`src/rtl/spi_regfile_periph_if.sv`:
```
// SPI pin bundle between an external controller and the register-file peripheral.
interface spi_regfile_periph_if;
    logic SCLK;
    logic COPI;
    logic nCS;
    logic CIPO;
    logic cipo_oe;

    modport master (output SCLK, COPI, nCS, input CIPO, cipo_oe);
    modport slave  (input SCLK, COPI, nCS, output CIPO, cipo_oe);
endinterface

```
`src/rtl/spi_regfile_periph.sv`:
```
// SPI mode-0 peripheral exposing NUM_REGS x DATA_W registers with readback,
// frame-length checking and address-range error reporting. Runs in clk domain.
module spi_regfile_periph #(
    parameter int unsigned DATA_W      = 8,
    parameter int unsigned ADDR_W      = 7,
    parameter int unsigned NUM_REGS    = 5,
    parameter int unsigned SYNC_STAGES = 2,
    parameter int unsigned ERR_CNT_W   = 4
) (
    input  logic                          clk,
    input  logic                          rst_n,
    spi_regfile_periph_if.slave           bus,
    output logic [NUM_REGS*DATA_W-1:0]    regs_flat,
    output logic                          wr_strobe,
    output logic [ADDR_W-1:0]             wr_addr,
    output logic                          addr_err,
    output logic [ERR_CNT_W-1:0]          frame_err_cnt,
    input  logic                          err_clr
);

    localparam int unsigned FRAME_LEN = 1 + ADDR_W + DATA_W;
    localparam int unsigned CNT_W     = $clog2(FRAME_LEN + 2);
    localparam int unsigned LAST      = SYNC_STAGES - 1;

    localparam logic [CNT_W-1:0] CNT_FULL      = CNT_W'(FRAME_LEN);
    localparam logic [CNT_W-1:0] CNT_SAT       = CNT_W'(FRAME_LEN + 1);
    localparam logic [CNT_W-1:0] CNT_ADDR_LAST = CNT_W'(ADDR_W);

    localparam logic [2:0] S_IDLE  = 3'd0;
    localparam logic [2:0] S_CMD   = 3'd1;
    localparam logic [2:0] S_WDATA = 3'd2;
    localparam logic [2:0] S_RDATA = 3'd3;
    localparam logic [2:0] S_END   = 3'd4;

    logic [SYNC_STAGES-1:0] sclk_sync, copi_sync, ncs_sync, ncs_vld;
    logic                   sclk_d, ncs_d, armed;
    logic                   sclk_s, copi_s, ncs_s;
    logic                   sclk_rise, sclk_fall, ncs_rise, ncs_fall;

    logic [2:0]             state, state_nxt;
    logic [CNT_W-1:0]       bit_cnt;
    logic [FRAME_LEN-1:0]   rx, rx_nxt;
    logic [DATA_W-1:0]      tx, tx_sel;
    logic                   cipo_q, cipo_oe_q;

    logic                   in_frame, bit_c, load_tx_c, tx_shift_c;
    logic                   frame_ok, rx_rw, addr_ok;
    logic [ADDR_W-1:0]      rx_addr;
    logic [DATA_W-1:0]      rx_data;
    logic                   commit_c, set_aerr_c, inc_ferr_c;
    logic [ERR_CNT_W-1:0]   ferr_base, ferr_nxt;

    assign sclk_s    = sclk_sync[LAST];
    assign copi_s    = copi_sync[LAST];
    assign ncs_s     = ncs_sync[LAST];
    assign sclk_rise =  sclk_s & ~sclk_d;
    assign sclk_fall = ~sclk_s &  sclk_d;
    assign ncs_rise  =  ncs_s  & ~ncs_d;
    assign ncs_fall  = ~ncs_s  &  ncs_d;

    assign in_frame   = (state == S_CMD) || (state == S_WDATA) || (state == S_RDATA);
    assign bit_c      = in_frame && sclk_rise && !ncs_rise;
    assign tx_shift_c = (state == S_RDATA) && sclk_fall && !ncs_rise;
    assign rx_nxt     = {rx[FRAME_LEN-2:0], copi_s};

    assign frame_ok   = (bit_cnt == CNT_FULL);
    assign rx_rw      = rx[FRAME_LEN-1];
    assign rx_addr    = rx[DATA_W +: ADDR_W];
    assign rx_data    = rx[DATA_W-1:0];
    assign addr_ok    = 32'(rx_addr) < NUM_REGS;
    assign commit_c   = (state == S_END) && frame_ok && rx_rw && addr_ok;
    assign set_aerr_c = (state == S_END) && frame_ok && !addr_ok;
    assign inc_ferr_c = (state == S_END) && !frame_ok;

    assign bus.CIPO    = cipo_q;
    assign bus.cipo_oe = cipo_oe_q;

    // Input synchronisers, edge-detect copies, and the arm flag that requires
    // a genuinely observed nCS-high before the first frame after reset.
    always_ff @(posedge clk or negedge rst_n) begin
        if (!rst_n) begin
            sclk_sync <= '0;
            copi_sync <= '0;
            ncs_sync  <= '1;
            ncs_vld   <= '0;
            sclk_d    <= 1'b0;
            ncs_d     <= 1'b1;
            armed     <= 1'b0;
        end else begin
            sclk_sync <= {sclk_sync[SYNC_STAGES-2:0], bus.SCLK};
            copi_sync <= {copi_sync[SYNC_STAGES-2:0], bus.COPI};
            ncs_sync  <= {ncs_sync[SYNC_STAGES-2:0], bus.nCS};
            ncs_vld   <= {ncs_vld[SYNC_STAGES-2:0], 1'b1};
            sclk_d    <= sclk_s;
            ncs_d     <= ncs_s;
            armed     <= armed | (ncs_vld[LAST] & ncs_s);
        end
    end

    // FSM state register.
    always_ff @(posedge clk or negedge rst_n) begin
        if (!rst_n) state <= S_IDLE;
        else        state <= state_nxt;
    end

    // Next-state logic; nCS rising inside a frame always wins.
    always_comb begin
        state_nxt = state;
        load_tx_c = 1'b0;
        case (state)
            S_IDLE: if (ncs_fall && armed) state_nxt = S_CMD;
            S_CMD: begin
                if (ncs_rise) begin
                    state_nxt = S_END;
                end else if (bit_c && bit_cnt == CNT_ADDR_LAST) begin
                    state_nxt = rx_nxt[ADDR_W] ? S_WDATA : S_RDATA;
                    load_tx_c = !rx_nxt[ADDR_W];
                end
            end
            S_WDATA: if (ncs_rise) state_nxt = S_END;
            S_RDATA: if (ncs_rise) state_nxt = S_END;
            S_END:   state_nxt = S_IDLE;
            default: state_nxt = S_IDLE;
        endcase
    end

    // Register selected for readback; out-of-range addresses read as zero.
    always_comb begin
        tx_sel = '0;
        for (int unsigned i = 0; i < NUM_REGS; i++) begin
            if (rx_nxt[ADDR_W-1:0] == ADDR_W'(i)) tx_sel = regs_flat[i*DATA_W +: DATA_W];
        end
    end

    // Saturating frame-error counter; a new error lands on top of a clear.
    always_comb begin
        ferr_base = err_clr ? '0 : frame_err_cnt;
        ferr_nxt  = ferr_base;
        if (inc_ferr_c && ferr_base != '1) ferr_nxt = ferr_base + ERR_CNT_W'(1);
    end

    // Frame shift/count datapath and CIPO driver.
    always_ff @(posedge clk or negedge rst_n) begin
        if (!rst_n) begin
            bit_cnt   <= '0;
            rx        <= '0;
            tx        <= '0;
            cipo_q    <= 1'b0;
            cipo_oe_q <= 1'b0;
        end else begin
            if (state == S_IDLE) begin
                bit_cnt <= '0;
            end else if (bit_c) begin
                rx <= rx_nxt;
                if (bit_cnt != CNT_SAT) bit_cnt <= bit_cnt + CNT_W'(1);
            end
            if (load_tx_c)       tx <= tx_sel;
            else if (tx_shift_c) tx <= {tx[DATA_W-2:0], 1'b0};
            cipo_oe_q <= (state_nxt == S_RDATA);
            if (state_nxt != S_RDATA) cipo_q <= 1'b0;
            else if (tx_shift_c)      cipo_q <= tx[DATA_W-1];
        end
    end

    // Frame commit and error reporting, evaluated in END.
    always_ff @(posedge clk or negedge rst_n) begin
        if (!rst_n) begin
            regs_flat     <= '0;
            wr_strobe     <= 1'b0;
            wr_addr       <= '0;
            addr_err      <= 1'b0;
            frame_err_cnt <= '0;
        end else begin
            wr_strobe <= commit_c;
            if (commit_c) wr_addr <= rx_addr;
            for (int unsigned i = 0; i < NUM_REGS; i++) begin
                if (commit_c && rx_addr == ADDR_W'(i)) regs_flat[i*DATA_W +: DATA_W] <= rx_data;
            end
            addr_err      <= (addr_err & ~err_clr) | set_aerr_c;
            frame_err_cnt <= ferr_nxt;
        end
    end

endmodule

```
`src/flat_wrapper.sv`:
```
// flat-port wrapper written by rule: the top's interface ports become plain ports
module spi_regfile_periph_flat 
#(
    parameter int unsigned DATA_W      = 8,
    parameter int unsigned ADDR_W      = 7,
    parameter int unsigned NUM_REGS    = 5,
    parameter int unsigned SYNC_STAGES = 2,
    parameter int unsigned ERR_CNT_W   = 4
)
  (clk, rst_n, regs_flat, wr_strobe, wr_addr, addr_err, frame_err_cnt, err_clr, bus_SCLK, bus_COPI, bus_nCS, bus_CIPO, bus_cipo_oe);
  spi_regfile_periph_if bus_i ();
  input  logic clk;
  input  logic rst_n;
  output logic [NUM_REGS*DATA_W-1:0] regs_flat;
  output logic wr_strobe;
  output logic [ADDR_W-1:0] wr_addr;
  output logic addr_err;
  output logic [ERR_CNT_W-1:0] frame_err_cnt;
  input  logic err_clr;
  input wire logic [$bits(bus_i.SCLK)-1:0] bus_SCLK;
  input wire logic [$bits(bus_i.COPI)-1:0] bus_COPI;
  input wire logic [$bits(bus_i.nCS)-1:0] bus_nCS;
  output wire logic [$bits(bus_i.CIPO)-1:0] bus_CIPO;
  output wire logic [$bits(bus_i.cipo_oe)-1:0] bus_cipo_oe;
  assign bus_i.SCLK = bus_SCLK;
  assign bus_i.COPI = bus_COPI;
  assign bus_i.nCS = bus_nCS;
  assign bus_CIPO = bus_i.CIPO;
  assign bus_cipo_oe = bus_i.cipo_oe;
  spi_regfile_periph #(.DATA_W(DATA_W), .ADDR_W(ADDR_W), .NUM_REGS(NUM_REGS), .SYNC_STAGES(SYNC_STAGES), .ERR_CNT_W(ERR_CNT_W)) u_core (.clk(clk), .rst_n(rst_n), .bus(bus_i), .regs_flat(regs_flat), .wr_strobe(wr_strobe), .wr_addr(wr_addr), .addr_err(addr_err), .frame_err_cnt(frame_err_cnt), .err_clr(err_clr));
endmodule
```
`config.mk`:
```
export PLATFORM = asap7
export DESIGN_NAME = spi_regfile_periph_flat
export DESIGN_NICKNAME = d
export VERILOG_FILES = /design/src/rtl/spi_regfile_periph_if.sv /design/src/rtl/spi_regfile_periph.sv /design/src/flat_wrapper.sv
export SDC_FILE = /design/constraint.sdc
export NUM_CORES = 1
export LEC_CHECK = 0
export BUFFER_PORTS_ARGS = -buffer_cell BUFx2_ASAP7_75t_R
export CAP_MARGIN = 40
export CORE_AREA = 2.5 2.5 13.3 13.5
export CORNER = BC
export CTS_CLUSTER_DIAMETER = 15
export CTS_CLUSTER_SIZE = 16
export DETAILED_ROUTE_END_ITERATION = 12
export DIE_AREA = 0 0 15.8 16
export PLACE_DENSITY = 0.92
export SLEW_MARGIN = 20
export SYNTH_ARGS = -nofsm -noshare
export SYNTH_HDL_FRONTEND = slang
export SYNTH_SLANG_ARGS = --single-unit
```
`constraint.sdc`:
```
# times in ps, capacitances in fF
create_clock -name clk -period 310 [get_ports clk]
set_input_delay 62 -clock clk [delete_from_list [all_inputs] [get_ports clk]]
set_output_delay 62 -clock clk [all_outputs]
set_load 3 [all_outputs]
```
`asap7_excerpts/config.mk`:
```
# From asap7/config.mk (excerpt)
# A value set with ?= is a default, which the design's own settings replace.
export DONT_USE_CELLS          = *x1p*_ASAP7* *xp*_ASAP7*
export DONT_USE_CELLS          += SDF* ICG*
export MIN_ROUTING_LAYER       ?= M2
export MIN_CLK_ROUTING_LAYER   ?= M4
export MAX_ROUTING_LAYER       ?= M7
```
`asap7_excerpts/tech.lef`:
```
# From asap7/lef/asap7_tech_1x_201209.lef (excerpt)
LAYER M1
  TYPE ROUTING ;
  DIRECTION VERTICAL ;
  PITCH 0.036 ;
  WIDTH 0.018 ;
END M1
LAYER M2
  TYPE ROUTING ;
  DIRECTION HORIZONTAL ;
  WIDTH 0.018 ;
  PITCH 0.045 0.036 ;
END M2
LAYER M3
  TYPE ROUTING ;
  DIRECTION VERTICAL ;
  PITCH 0.036 ;
  WIDTH 0.018 ;
END M3
LAYER M4
  TYPE ROUTING ;
  DIRECTION HORIZONTAL ;
  PITCH 0.048 ;
  WIDTH 0.024 ;
END M4
LAYER M5
  TYPE ROUTING ;
  DIRECTION VERTICAL ;
  PITCH 0.048 ;
  WIDTH 0.024 ;
END M5
LAYER M6
  TYPE ROUTING ;
  DIRECTION HORIZONTAL ;
  PITCH 0.064 ;
  WIDTH 0.032 ;
END M6
LAYER M7
  TYPE ROUTING ;
  DIRECTION VERTICAL ;
  PITCH 0.064 ;
  WIDTH 0.032 ;
  TYPE ROUTING ;
  DIRECTION VERTICAL ;
END M7
# From asap7/lef/asap7sc7p5t_28_R_1x_220121a.lef (excerpt)
SITE asap7sc7p5t
  CLASS CORE ;
  SIZE 0.054 BY 0.270 ;
END asap7sc7p5t
```
`asap7_excerpts/setRC.tcl`:
```
# From asap7/setRC.tcl (excerpt)
# Resistance in kohm and capacitance in fF, per um of wire. Final timing uses extracted values instead.
set_layer_rc -layer M2 -resistance 4.62311E-02 -capacitance 1.84542E-01
set_layer_rc -layer M3 -resistance 3.63251E-02 -capacitance 1.53955E-01
set_layer_rc -layer M4 -resistance 2.03083E-02 -capacitance 1.89434E-01
set_layer_rc -layer M5 -resistance 1.93005E-02 -capacitance 1.71593E-01
set_layer_rc -layer M6 -resistance 1.18619E-02 -capacitance 1.76146E-01
set_layer_rc -layer M7 -resistance 1.25311E-02 -capacitance 1.47030E-01
set_wire_rc -signal -resistance 3.23151E-02 -capacitance 1.73323E-01
set_wire_rc -clock -resistance 5.13971E-02 -capacitance 1.44549E-01
```
`asap7_excerpts/cells.lib`:
```
/* Excerpt of the cell library that the flow read, with its values unchanged. Cells: for some kinds
   of gate, the type with the most total area after synthesis of run 1. It also covers part of the
   worst setup path after synthesis of run 1. Some of that path's arcs have their delay table, in
   full. All files have the units and conditions of the first. Other cells, attributes and tables
   are omitted. */
/* asap7/lib/NLDM/asap7sc7p5t_AO_RVT_FF_nldm_211120.lib.gz */
library (asap7sc7p5t_AO_RVT_FF_nldm_211120) {
  delay_model : table_lookup;
  capacitive_load_unit (1,ff);
  leakage_power_unit : "1pW";
  time_unit : "1ps";
  voltage_unit : "1V";
  input_threshold_pct_fall : 50;
  input_threshold_pct_rise : 50;
  nom_temperature : 0;
  nom_voltage : 0.77;
  output_threshold_pct_fall : 50;
  output_threshold_pct_rise : 50;
  slew_lower_threshold_pct_fall : 10;
  slew_lower_threshold_pct_rise : 10;
  slew_upper_threshold_pct_fall : 90;
  slew_upper_threshold_pct_rise : 90;
  operating_conditions (PVT_0P77V_0C) {
    process : 1;
    temperature : 0;
    voltage : 0.77;
  }
  cell (AOI21x1_ASAP7_75t_R) {
    area : 0.11664;
    leakage_power () {
      value : 80.7926;
    }
    pin (Y) {
      direction : output;
      function : "(!A1 * !B) + (!A2 * !B)";
    }
    pin (A1) {
      direction : input;
      capacitance : 1.23979;
      rise_capacitance : 1.22328;
      fall_capacitance : 1.23979;
    }
    pin (A2) {
      direction : input;
      capacitance : 1.08977;
      rise_capacitance : 1.08884;
      fall_capacitance : 1.08977;
    }
    pin (B) {
      direction : input;
      capacitance : 1.24162;
      rise_capacitance : 1.24162;
      fall_capacitance : 1.23913;
    }
  }
}
/* asap7/lib/NLDM/asap7sc7p5t_INVBUF_RVT_FF_nldm_220122.lib.gz */
library (asap7sc7p5t_INVBUF_RVT_FF_nldm_211120) {
  cell (INVx1_ASAP7_75t_R) {
    area : 0.04374;
    leakage_power () {
      value : 32.6162;
    }
    pin (Y) {
      direction : output;
      function : "!A";
    }
    pin (A) {
      direction : input;
      capacitance : 0.683716;
      rise_capacitance : 0.683678;
      fall_capacitance : 0.683716;
    }
  }
}
/* asap7/lib/NLDM/asap7sc7p5t_OA_RVT_FF_nldm_211120.lib.gz */
library (asap7sc7p5t_OA_RVT_FF_nldm_211120) {
  lu_table_template (delay_template_7x7_x1) {
    variable_1 : input_net_transition;
    variable_2 : total_output_net_capacitance;
  }
  cell (OA21x2_ASAP7_75t_R) {
    area : 0.10206;
    leakage_power () {
      value : 118.393;
    }
    pin (Y) {
      direction : output;
      function : "(A1 * B) + (A2 * B)";
      timing () {
        related_pin : "A2";
        timing_sense : positive_unate;
        timing_type : combinational;
        cell_rise (delay_template_7x7_x1) {
          index_1 ("5, 10, 20, 40, 80, 160, 320");
          index_2 ("1.44, 2.88, 5.76, 11.52, 23.04, 46.08, 92.16");
          values ( \
            "15.2143, 17.7537, 22.1247, 30.0631, 45.4002, 75.8248, 136.576", \
            "16.5926, 19.1316, 23.4977, 31.4478, 46.7988, 77.2226, 137.975", \
            "19.3188, 21.8512, 26.2193, 34.1652, 49.5141, 79.9477, 140.704", \
            "23.0486, 25.6471, 30.0836, 38.1596, 53.4996, 83.9296, 144.691", \
            "27.9889, 30.6304, 35.08, 43.1209, 58.5988, 89.0958, 149.844", \
            "34.1235, 36.9987, 41.5767, 49.6588, 64.9275, 95.4723, 156.282", \
            "41.4966, 44.7201, 49.645, 57.9895, 73.3779, 103.632, 164.604" \
          );
        }
      }
    }
    pin (A1) {
      direction : input;
      capacitance : 0.618357;
      rise_capacitance : 0.61012;
      fall_capacitance : 0.618357;
    }
    pin (A2) {
      direction : input;
      capacitance : 0.64849;
      rise_capacitance : 0.64849;
      fall_capacitance : 0.648421;
    }
    pin (B) {
      direction : input;
      capacitance : 0.636321;
      rise_capacitance : 0.636321;
      fall_capacitance : 0.629252;
    }
  }
}
/* asap7/lib/NLDM/asap7sc7p5t_SIMPLE_RVT_FF_nldm_211120.lib.gz */
library (asap7sc7p5t_SIMPLE_RVT_FF_nldm_250407) {
  lu_table_template (delay_template_7x7) {
    variable_1 : input_net_transition;
    variable_2 : total_output_net_capacitance;
  }
  cell (AND4x1_ASAP7_75t_R) {
    area : 0.10206;
    pin (Y) {
      direction : output;
      function : "(A * B * C * D)";
      timing () {
        related_pin : "A";
        timing_sense : positive_unate;
        timing_type : combinational;
        cell_rise (delay_template_7x7) {
          index_1 ("5, 10, 20, 40, 80, 160, 320");
          index_2 ("0.72, 1.44, 2.88, 5.76, 11.52, 23.04, 46.08");
          values ( \
            "19.0343, 21.9196, 26.763, 35.1599, 50.6907, 81.0058, 141.408", \
            "20.1919, 23.0759, 27.9072, 36.3079, 51.8426, 82.1656, 142.56", \
            "22.7831, 25.654, 30.4707, 38.8797, 54.4157, 84.7502, 145.151", \
            "26.5672, 29.4923, 34.4487, 42.9974, 58.6001, 88.9564, 149.341", \
            "32.1184, 34.9977, 39.8546, 48.3928, 64.3509, 94.8272, 155.25", \
            "40.0788, 43.1041, 48.04, 56.4887, 72.2056, 102.867, 163.706", \
            "51.695, 55.0358, 60.1976, 68.893, 84.6204, 115.229, 175.99" \
          );
        }
      }
    }
    pin (A) {
      direction : input;
      capacitance : 0.65759;
      rise_capacitance : 0.656388;
      fall_capacitance : 0.65759;
    }
    pin (B) {
      direction : input;
      capacitance : 0.613859;
      rise_capacitance : 0.613859;
      fall_capacitance : 0.603316;
    }
    pin (C) {
      direction : input;
      capacitance : 0.612111;
      rise_capacitance : 0.612111;
      fall_capacitance : 0.600632;
    }
    pin (D) {
      direction : input;
      capacitance : 0.630056;
      rise_capacitance : 0.630056;
      fall_capacitance : 0.617848;
    }
  }
  cell (NAND2x1_ASAP7_75t_R) {
    area : 0.08748;
    cell_leakage_power : 73.0228;
    leakage_power () {
      value : 73.0228;
    }
    pin (Y) {
      direction : output;
      function : "(!A) + (!B)";
    }
    pin (A) {
      direction : input;
      capacitance : 1.07898;
      rise_capacitance : 1.07898;
      fall_capacitance : 1.04531;
    }
    pin (B) {
      direction : input;
      capacitance : 1.08055;
      rise_capacitance : 1.07894;
      fall_capacitance : 1.08055;
    }
  }
}
/* asap7/lib/NLDM/asap7sc7p5t_SEQ_RVT_FF_nldm_220123.lib */
library (asap7sc7p5t_SEQ_RVT_FF_nldm_220123) {
  lu_table_template (delay_template_7x7) {
    variable_1 : input_net_transition;
    variable_2 : total_output_net_capacitance;
  }
  cell (DFFASRHQNx1_ASAP7_75t_R) {
    area : 0.37908;
    leakage_power () {
      value : 190.671;
    }
    pin (QN) {
      direction : output;
      function : "IQN";
      timing () {
        related_pin : "CLK";
        timing_sense : non_unate;
        timing_type : rising_edge;
        cell_rise (delay_template_7x7) {
          index_1 ("5, 10, 20, 40, 80, 160, 320");
          index_2 ("0.72, 1.44, 2.88, 5.76, 11.52, 23.04, 46.08");
          values ( \
            "36.9439, 40.4758, 46.3054, 55.9834, 72.4464, 103.23, 163.707", \
            "38.459, 42.001, 47.8334, 57.5094, 74.0094, 104.727, 165.441", \
            "41.1668, 44.7092, 50.5411, 60.2201, 76.7139, 107.432, 168.159", \
            "45.1073, 48.6359, 54.4694, 64.1477, 80.6348, 111.372, 172.001", \
            "50.24, 53.786, 59.6159, 69.2883, 85.7843, 116.456, 177.253", \
            "56.9003, 60.432, 66.263, 75.9417, 92.3965, 123.158, 183.723", \
            "64.9872, 68.507, 74.3301, 83.9773, 100.474, 131.281, 191.669" \
          );
        }
      }
    }
    pin (CLK) {
      direction : input;
      capacitance : 0.503152;
      rise_capacitance : 0.503152;
      fall_capacitance : 0.502958;
    }
    pin (D) {
      direction : input;
      capacitance : 0.623429;
      rise_capacitance : 0.623429;
      fall_capacitance : 0.620511;
    }
    pin (RESETN) {
      direction : input;
      capacitance : 0.802909;
      rise_capacitance : 0.802909;
      fall_capacitance : 0.800303;
    }
    pin (SETN) {
      direction : input;
      capacitance : 1.16446;
      rise_capacitance : 1.16211;
      fall_capacitance : 1.16446;
    }
    ff (IQN,IQNN) {
      clear : "!SETN";
      clocked_on : "CLK";
      next_state : "!D";
      preset : "!RESETN";
    }
  }
}
```
* Word level (Yosys, flattened, before mapping) *
Cells that the tools add are included.

cells by class
  mux-type cells = 23
  reductions and logical operators = 33
  add/sub/neg operators = 2
  bitwise logic cells = 14
  equality and inequality tests = 18
  order comparisons = 1

operator list
  operator                                                              number
  8-bit 2-to-1 mux                                                      7
  7-bit by 2-bit == test with 1-bit output, second input constant       4
  1-bit logical AND                                                     17
  5-bit 2-to-1 mux                                                      3
  7-bit by 1-bit == test with 1-bit output, second input constant       2
  7-bit by 3-bit == test with 1-bit output, second input constant       2
  7-bit zero test                                                       2
  3-bit 2-to-1 mux                                                      4
  3-bit by 2-bit == test with 1-bit output, second input constant       3
  3-bit one-hot mux with 3 select lines                                 1
  4-bit 2-to-1 mux                                                      2
  2-bit nonzero test                                                    4
  7-bit by 3-bit < comparator with 1-bit output, second input constant  1
  1-bit bitwise AND                                                     6
  1-bit 2-to-1 mux                                                      6
  1-bit inverter                                                        6
  5-bit by 1-bit adder with 5-bit output, second input constant         1
  5-bit by 3-bit == test with 1-bit output, second input constant       1
  5-bit == test, second input constant                                  1
  5-bit inequality test, second input constant                          1
  4-bit by 1-bit adder with 4-bit output, second input constant         1
  1-bit zero test                                                       4
  4-bit inequality test, second input constant                          1
  2-bit AND reduction                                                   2
  7 further kinds                                                       9

storage, ports and cells
  output and inout bits = 55
  bits of input ports = 6
  flip-flop bits (word level) = 98

* Logic depth before layout (Yosys ltp) *
Gate-level depths: netlist of run 1.

  word-level depth = 11
  depth in mapped cells = 8

* Worst setup path after synthesis of run 1 *
OpenSTA, ideal clock, no wires.

  kind = reg2reg
  start point = register u_core.rx[11]
  end point = register u_core.regs_flat[18]
  data arrival time = 191.0 ps
  period minus slack after synthesis = 205.7 ps
  buffers on the path = 1
  setup slack = 104.3 ps
  stages on the path, launching flop included = 6
  path through = DFFASRHQNx1 -> AND4x1 -> AND2x2 -> AND5x2 -> BUFx3 -> OA21x2

between the ends
  longest elaborated chain between the ends = 3

ends and longest elaborated chain
  item                                           line                       RTL
  start: declaration                             spi_regfile_periph.sv:42   logic [FRAME_LEN-1:0] rx, rx_nxt;
  start signal: assignment                       spi_regfile_periph.sv:154  rx <= rx_nxt;
  7-bit by 3-bit < comparator with 1-bit output  spi_regfile_periph.sv:70   assign addr_ok = 32'(rx_addr) < NUM_REGS;
  1-bit logical AND                              spi_regfile_periph.sv:71   assign commit_c = (state == S_END) && frame_ok && rx_rw && addr_ok;
  1-bit logical AND *                            spi_regfile_periph.sv:177  if (commit_c && rx_addr == ADDR_W'(i)) regs_flat[i*DATA_W +: DATA_W] <= rx_data;
  end signal: indexed assignment                 spi_regfile_periph.sv:177
  end: declaration                               spi_regfile_periph.sv:13   output logic [NUM_REGS*DATA_W-1:0] regs_flat,

Every way passes the cells marked *; elsewhere a longest branch is shown, timed or not.
A chain may end at the register's enable or synchronous reset.

* Worst setup path after layout of run 1 *
  start point = register u_core.state[1]
  end point = register u_core.cipo_q, in the netlist u_core.bus.CIPO

between the ends
  longest elaborated chain between the ends = 11

ends and longest elaborated chain
  item                                                                                                  line                                                 RTL
  start: declaration                                                                                    spi_regfile_periph.sv:40                             logic [2:0] state, state_nxt;
  start signal: assignment                                                                              spi_regfile_periph.sv:103                            else state <= state_nxt;
  3-bit by 1-bit == test with 1-bit output or 3-bit by 2-bit == test with 1-bit output (tied branches)  spi_regfile_periph.sv:61, spi_regfile_periph.sv:110
  1-bit logical OR (2 in series)                                                                        spi_regfile_periph.sv:61                             assign in_frame = (state == S_CMD) || (state == S_WDATA) || (state == S_RDATA);
  1-bit logical AND (2 in series)                                                                       spi_regfile_periph.sv:62                             assign bit_c = in_frame && sclk_rise && !ncs_rise;
  1-bit logical AND                                                                                     spi_regfile_periph.sv:115                            end else if (bit_c && bit_cnt == CNT_ADDR_LAST) begin
  3-bit 2-to-1 mux                                                                                      spi_regfile_periph.sv:115
  3-bit 2-to-1 mux                                                                                      spi_regfile_periph.sv:113                            if (ncs_rise) begin
  3-bit one-hot mux with 3 select lines *                                                               spi_regfile_periph.sv:110                            case (state)
  named net u_core.state_nxt[0]                                                                         spi_regfile_periph.sv:40
  3-bit by 2-bit inequality test with 1-bit output *                                                    spi_regfile_periph.sv:160                            if (state_nxt != S_RDATA) cipo_q <= 1'b0;
  1-bit 2-to-1 mux or 2-bit nonzero test (tied branches)                                                --
  end signal: assignment                                                                                spi_regfile_periph.sv:161                            else if (tx_shift_c) cipo_q <= tx[DATA_W-1];
  end: declaration                                                                                      spi_regfile_periph.sv:44                             logic cipo_q, cipo_oe_q;

The timed path passes the listed nets; every way through them passes the cells marked *.

* Use of the excerpt's cells after synthesis of run 1 *
cells by type
  cell                           number  total area (um^2)
  DFFASRHQNx1                    98      37.150
  OA21x2                         53      5.409
  NAND2x1                        58      5.074
  INVx1                          83      3.630
  AOI21x1                        23      2.683
  AND4x1                         12      1.225
  types not in the excerpt (32)  172     17.394
  total                          499     72.565

* Cell delays on the worst setup path before layout of run 1 *
OpenSTA, ideal clock, no wires.

launch
  kind = reg2reg
  clock arrival at the launching flip-flop = 0.0 ps

arc by arc
  cell         pins       edge in and out  input transition (ps)  load capacitance (fF)  cell delay (ps)
  DFFASRHQNx1  CLK to QN  rise to rise     0.0                    4.10                   48.9
  AND4x1       A to Y     rise to rise     34.4                   5.61                   41.4
  AND2x2       B to Y     rise to rise     38.9                   1.04                   21.3
  AND5x2       D to Y     rise to rise     8.1                    7.17                   38.6
  BUFx3        A to Y     rise to rise     29.2                   7.35                   23.5
  OA21x2       A2 to Y    rise to rise     18.2                   0.62                   17.4

at the end point
  data arrival time = 191.0 ps
  required time = 295.3 ps
  setup slack = 104.3 ps

==> results of run 1 <==
==> final timing paths <==
check / slack [ps] / start / to
max: 70 / u_core.state[1]$_DFF_PN0_ / u_core.bus.CIPO$_DFFE_PN0P_
min: 10 / bus_SCLK / u_core.sclk_sync[0]$_DFF_PN0_
max reg2reg: 70 / u_core.state[1]$_DFF_PN0_ / u_core.bus.CIPO$_DFFE_PN0P_
min reg2reg: 31 / u_core.ncs_sync[0]$_DFF_PN1_ / u_core.ncs_sync[1]$_DFF_PN1_
max in group asynchronous: 191 / rst_n / u_core.frame_err_cnt[0]$_DFF_PN0_
min in group asynchronous: 38 / rst_n / u_core.frame_err_cnt[3]$_DFF_PN0_
==> cell type report <==
class	count	area share (%)
Multi-Input combinational cell	286	34.9
Tap cell	80	2.80
Tie cell	99	5.19
Clock buffer	16	2.41
Sequential cell	98	44.5
Timing Repair Buffer	65	5.84
Inverter	83	4.35
==> cell usage after synthesis (7+ instances only) <==
library cell,number
BUFx2,20
NOR2x1,20
DFFASRHQNx1,98
OR3x1,13
AND2x2,16
AO21x1,14
OR4x1,8
INVx1,83
OA21x2,53
NAND2x1,58
AND4x1,12
BUFx3,7
AOI21x1,23
AND3x1,27
==> placed cells by master, fill, tap and decap left out, types with 5 or more instances in the layout <==
cell	netlist	layout
OA222x2	5	5
NAND2x1	58	58
AO21x1	14	14
OA21x2	53	53
BUFx2	20	63
OR3x1	13	13
AOI21x1	23	23
AND3x1	27	27
INVx1	83	83
OR4x1	8	8
TIEHIx1	1	99
AND2x2	16	16
DFFASRHQNx1	98	98
NOR2x1	20	20
AND4x1	12	12
BUFx4	0	9
OA211x2	5	5
==> metrics by stage <==
step	util, %	hold slack, ps
after floorplan	-	30.8
after global routing	71.9	7.18
final	71.9	10.5
after CTS	71.9	8.74
after detailed placement	70.1	31.1
after global placement	70.1	31.0
==> cell families (layout without fill, tap and decap cells) <==
family / Yosys count / in the layout / synth area share, %
AOI/OAI and AO/OA: 113 / 113 / 17.5
xor gates and xnor gates: 2 / 2 / 0.442
buffers and inverters: 114 / 164 / 8.66
DFF: 98 / 98 / 51.2
other: 1 / 99 / 0.0603
and+or+nand+nor: 171 / 171 / 22.1
==> power breakdown <==
part | internal [mW] | total, mW | switching, mW
Clock | 0.161 | 0.310 | 0.149
Sequential | 0.367 | 0.471 | 0.104
Combinational | 0.0643 | 0.167 | 0.103
Total | 0.593 | 0.948 | 0.355
==> registers in the layout, indices dropped and copies added (netlist names), 3 cells and up <==
signal                cells
u_core.tx                 8
u_core.frame_err_cnt      4
u_core.state              3
u_core.wr_addr            7
u_core.regs_flat         40
u_core.bit_cnt            5
u_core.rx                16
==> layer usage <==
metal | up-vias | wire length (um) | track usage [%] | part of all wire, %
M1 | 1820 | - | - | -
M2 | 2778 | 471 | 16.0 | 31
M3 | 431 | 812 | 15.5 | 53
M4 | 56 | 212 | 1.97 | 14
M5 | 0 | 33 | 1.83 | 2.2
M6 | 0 | 0 | 0 | 0
M7 | - | 0 | 0 | 0
==> worst max-delay path, stage by stage, from the launching register on <==
cell and delay, ps:
DFFASRHQNx1 65, NAND2x2 22, AND3x1 42, AND4x1 49
OR3x2 23, AND4x2 24
==> impl_metrics.yaml, run 1 <==
logic_synthesis:
  ys.flop_type: "DFFASRHQNx1"
  ys_types: 38
  seq_area_frac_synth_pct: 51.2
  ys_top_cells_by_area: "DFFASRHQNx1 (51%), OA21x2 (7.5%), NAND2x1 (7.0%)"
  avgSynthCellArea_um2: 0.145
  syn_inst: 499
  synth_area_leader_cell: "DFFASRHQNx1"
  ys.warnings.count: 1
  synth_top_area_share_pct: 51.2
  ys_ff_latch: 98
  post_synth_instance_area_um2: 72.6
  async_flop_share_pct: 100
global_routing:
  overflow: 0
  grt_max_degree: 45
  grt_pass1_vias: 4709
  grt_pass1_wl_um: 2400
  grt_use_total_pct: 7.30
layout:
  multi_input_area_um2: 29.1
  final_cells: 727
  drive_above_1_share_pct: 27.4
  nets: 648
  seqCellArea_um2: 37.1
  postLayoutCellArea_um2: 83.4
  synthToLayoutAreaGrowth_pct: 14.9
  fillers: 566
  n_antenna_cell: 0
place:
  port_buffers: 60
  routabilityCongestion: 0.592
  dp_slack_ps: 76.2
  hpwl_um: 1170
  postPlaceCellArea_um2: 81.4
  place_inst: 711
sta:
  hold_viol_final: 0
  min_period_ps: 240
  tightest_slew_ps: 152
  rsz0062_at_grt: "no"
  final-setup-viol-count: 0
  min_period_over_period_pct: 77.5
  maxSlewViolCount: 0
  final.setup_skew_ps: 2.91
  relSlewSlack_pct: 52.4
  fmax_mhz: 4160
  fin_tns_setup_ps: 0
  layout_setup_ws_ps: 69.7
cts:
  cts_hold_buf: 0
  cts_resized: 0
  htree_num_levels: 3
  cts_made_buffers: 9
  clkSinkCount: 98
  clk_pin_slew_ps: 20
  clock_latency_ps: 48
  clockBufferDepth: 2
  root_buffer: "BUFx4"
  cts_tree: "done"
  postCtsSetupRepairBufs: 0
detailed_routing:
  drtIter0Drc: 106
  antenna_left: 0
  drc_errors: 0
  viasPerCell: 6.99
  drt_wl_total_um: 1530
  dr.pass1.iters: 4
  wire_per_inst_um: 2.10
  dr_total_vias: 5085
hold_path:
  worstHoldPathType: "in2reg"
  holdPathStages: 1
critical_path:
  worstRegToRegCells: 5
  required_ps: 345
  start_kind: "register"
  critPathArrivalTime_ps: 275
  path_max_fanout: 10
  crit_type: "reg2reg"
  cp-end-kind: "register"
power_and_ir_drop:
  total_power_mw: 0.948
  irDropWorstVdd_mv: 4.59
  power.density_nw_per_um2: 11400
  leakage_nw: 41.3
job:
  drv_cap: 0
die:
  dieArea_um2: 253
  core_area_um2: 116
  die_y_um: 16
  initial_core_util_pct: 62.5
  fp.dieW_um: 15.8
  pin_count: 61
  row_count: 40
outcome:
  status: "complete, no violations"
(Power assumes the default switching activity.)
==> run 2, diff against run 1 <==
- CORE_AREA: 2.5 2.5 13.3 13.5 -> 2.5 2.5 13.7 13.9
- DIE_AREA: 0 0 15.8 16 -> 0 0 16.2 16.4
- PLACE_DENSITY: 0.92 -> 0.87
- clock period: 310 -> 248 ps (I/O delays scaled with it)
==> run 2 against run 1 <==
Against the previous run: routed wire length rose by 2.2%; combinational power rose by 80%; sequential power rose by 14%; die area rose by 5.1%; power rose by 30%; design area rose by 2.0%; clock power rose by 28%; clock skew rose by 0.39 ps.
==> impl_metrics.yaml, run 2 (same netlist as run 1, synthesis figures left out) <==
critical_path:
  crit_type: "reg2reg"
  critPathArrivalTime_ps: 266
  r2r-start: "u_core.bit_cnt[1]$_DFFE_PN0P_"
  path_max_fanout: 10
  cp-end-kind: "register"
  r2r_end: "u_core.regs_flat[33]$_DFFE_PN0P_"
  worstRegToRegCells: 5
  r2r_slack_ps: 18
  start_kind: "register"
  required_ps: 283
place:
  routabilityCongestion: 0.587
  port_buffers: 60
  hpwl_um: 1200
  dp_slack_ps: 24.9
  place_inst: 725
sta:
  fin_tns_setup_ps: 0
  final.setup_skew_ps: 3.30
  final-setup-viol-count: 0
  layout_setup_ws_ps: 17.7
  maxSlewViolCount: 0
  hold_viol_final: 0
  tightest_slew_ps: 110
  min_period_ps: 230
  relSlewSlack_pct: 65.8
  min_period_over_period_pct: 92.9
  rsz0062_at_grt: "no"
  fmax_mhz: 4340
detailed_routing:
  antenna_left: 0
  drtIter0Drc: 162
  dr_total_vias: 5169
  drt_wl_total_um: 1560
  drc_errors: 0
  wire_per_inst_um: 2.10
  dr.pass1.iters: 4
  viasPerCell: 6.96
cts:
  clkSinkCount: 98
  clock_latency_ps: 49
  cts_tree: "done"
  clockBufferDepth: 2
  htree_num_levels: 3
  root_buffer: "BUFx4"
  postCtsSetupRepairBufs: 0
  cts_made_buffers: 9
  clk_pin_slew_ps: 20
layout:
  largest_register_ff_count: 40
  top_register: "u_core.regs_flat"
  n_antenna_cell: 0
  drive_above_1_share_pct: 28.9
  layout_common_cells: "TIEHIx1 (99), DFFASRHQNx1 (98), INVx1 (83), BUFx2 (64), NAND2x1 (58)"
  fillers: 616
  final_cells: 743
  nets: 663
  synthToLayoutAreaGrowth_pct: 17.2
  reg_top3: "u_core.regs_flat x40, u_core.rx x16, u_core.tx x8"
  mostFrequentLayoutCell: "TIEHIx1"
global_routing:
  grt_pass1_wl_um: 2460
  grt_max_degree: 76
  m4_usage_pct: 2.09
  grt_use_total_pct: 7.18
  busiest_layer: "M2"
  grt_pass1_vias: 4656
  overflow: 0
  m3_usage_pct: 15.2
  use_m2_pct: 15.6
job:
  drv_cap: 0
die:
  core_area_um2: 123
  dieArea_um2: 266
  die_y_um: 16.4
  pin_count: 61
  row_count: 41
  initial_core_util_pct: 58.9
  fp.dieW_um: 16.2
power_and_ir_drop:
  irDropWorstVdd_mv: 8.80
  total_power_mw: 1.23
  leakage_nw: 42.9
  pwr-share-seq_pct: 43.4
  p_switching_mw: 0.455
  power.density_nw_per_um2: 14500
  power.internal_mw: 0.778
  combPwrFrac_pct: 24.4
  swShare_pct: 36.9
  p_clk_share_pct: 32.2
outcome:
  status: "complete, no violations"
hold_path:
  worstHoldPathType: "in2reg"
  worstHoldEndpoint: "u_core.frame_err_cnt[3]$_DFF_PN0_"
  min_from: "err_clr"
  holdPathStages: 2
[run 2: cell count changes in the layout (fill, tap and decap cells not counted), sizes merged]
cell  delta
BUF     +14
[run 2: how the worst max path moves through the flow]
stage          slack (ps)                          endpoint                           from  cells past startpoint
2_1_floorplan          42  u_core.regs_flat[18]$_DFFE_PN0P_      u_core.rx[11]$_DFFE_PN0P_                      5
3_3_place_gp           31  u_core.regs_flat[33]$_DFFE_PN0P_  u_core.bit_cnt[1]$_DFFE_PN0P_                      5
3_5_place_dp           25  u_core.regs_flat[32]$_DFFE_PN0P_  u_core.bit_cnt[1]$_DFFE_PN0P_                      5
4_1_cts                21  u_core.regs_flat[33]$_DFFE_PN0P_  u_core.bit_cnt[1]$_DFFE_PN0P_                      5
5_1_grt                15  u_core.regs_flat[33]$_DFFE_PN0P_  u_core.bit_cnt[1]$_DFFE_PN0P_                      5
6_report               18  u_core.regs_flat[33]$_DFFE_PN0P_  u_core.bit_cnt[1]$_DFFE_PN0P_                      5
[run 2: area by class of cell]
| cell class | instances | area (um^2) | area share [%] |
|---|---|---|---|
| Clock buffer | 15 | 2.04 | 2.40 |
| Inverter | 83 | 3.63 | 4.27 |
| Multi-Input combinational cell | 286 | 29.1 | 34.2 |
| Sequential cell | 98 | 37.1 | 43.7 |
| Tap cell | 82 | 2.39 | 2.81 |
| Tie cell | 99 | 4.33 | 5.09 |
| Timing Repair Buffer | 80 | 6.43 | 7.56 |
[run 2: metrics by stage]
stage / utilization (%) / hold slack (ps) / cell area [um^2]
detailed placement: 67.2 / 31.1 / 82.8
global placement: 67.2 / 30.9 / 82.8
finish: 69.1 / 5.25 / 85.1
CTS: 69.1 / 4.77 / 85.1
floorplan: - / 23.8 / 76.9
global route: 69.1 / 4.03 / 85.1
[run 2: what timing repair did]
action | CTS | global route
resized for setup | 0 | 0
hold endpoints to repair | 3 | 0
setup endpoints to repair | 0 | 0
hold buffers | 3 | 0
[run 2: critical path: stages, from the launching register on]
cell	delay [ps]
DFFASRHQNx1	60
INVx1	15
OR5x1	38
OR5x1	55
NOR2x2	26
OA21x2	21
[run 2: power by group through the flow]
stage	logic (mW)	registers, mW	clock network (mW)
floorplan	0.271	0.507	0
global placement	0.292	0.544	0
detailed placement	0.296	0.546	0
CTS	0.298	0.534	0.397
global route	0.315	0.539	0.413
finish	0.301	0.536	0.397
[run 2: routing by layer]
metal,up-vias,routed length (um)
M4,57,229
M7,-,0
M1,1849,-
M5,0,53
M2,2808,479
M6,0,0
M3,455,800
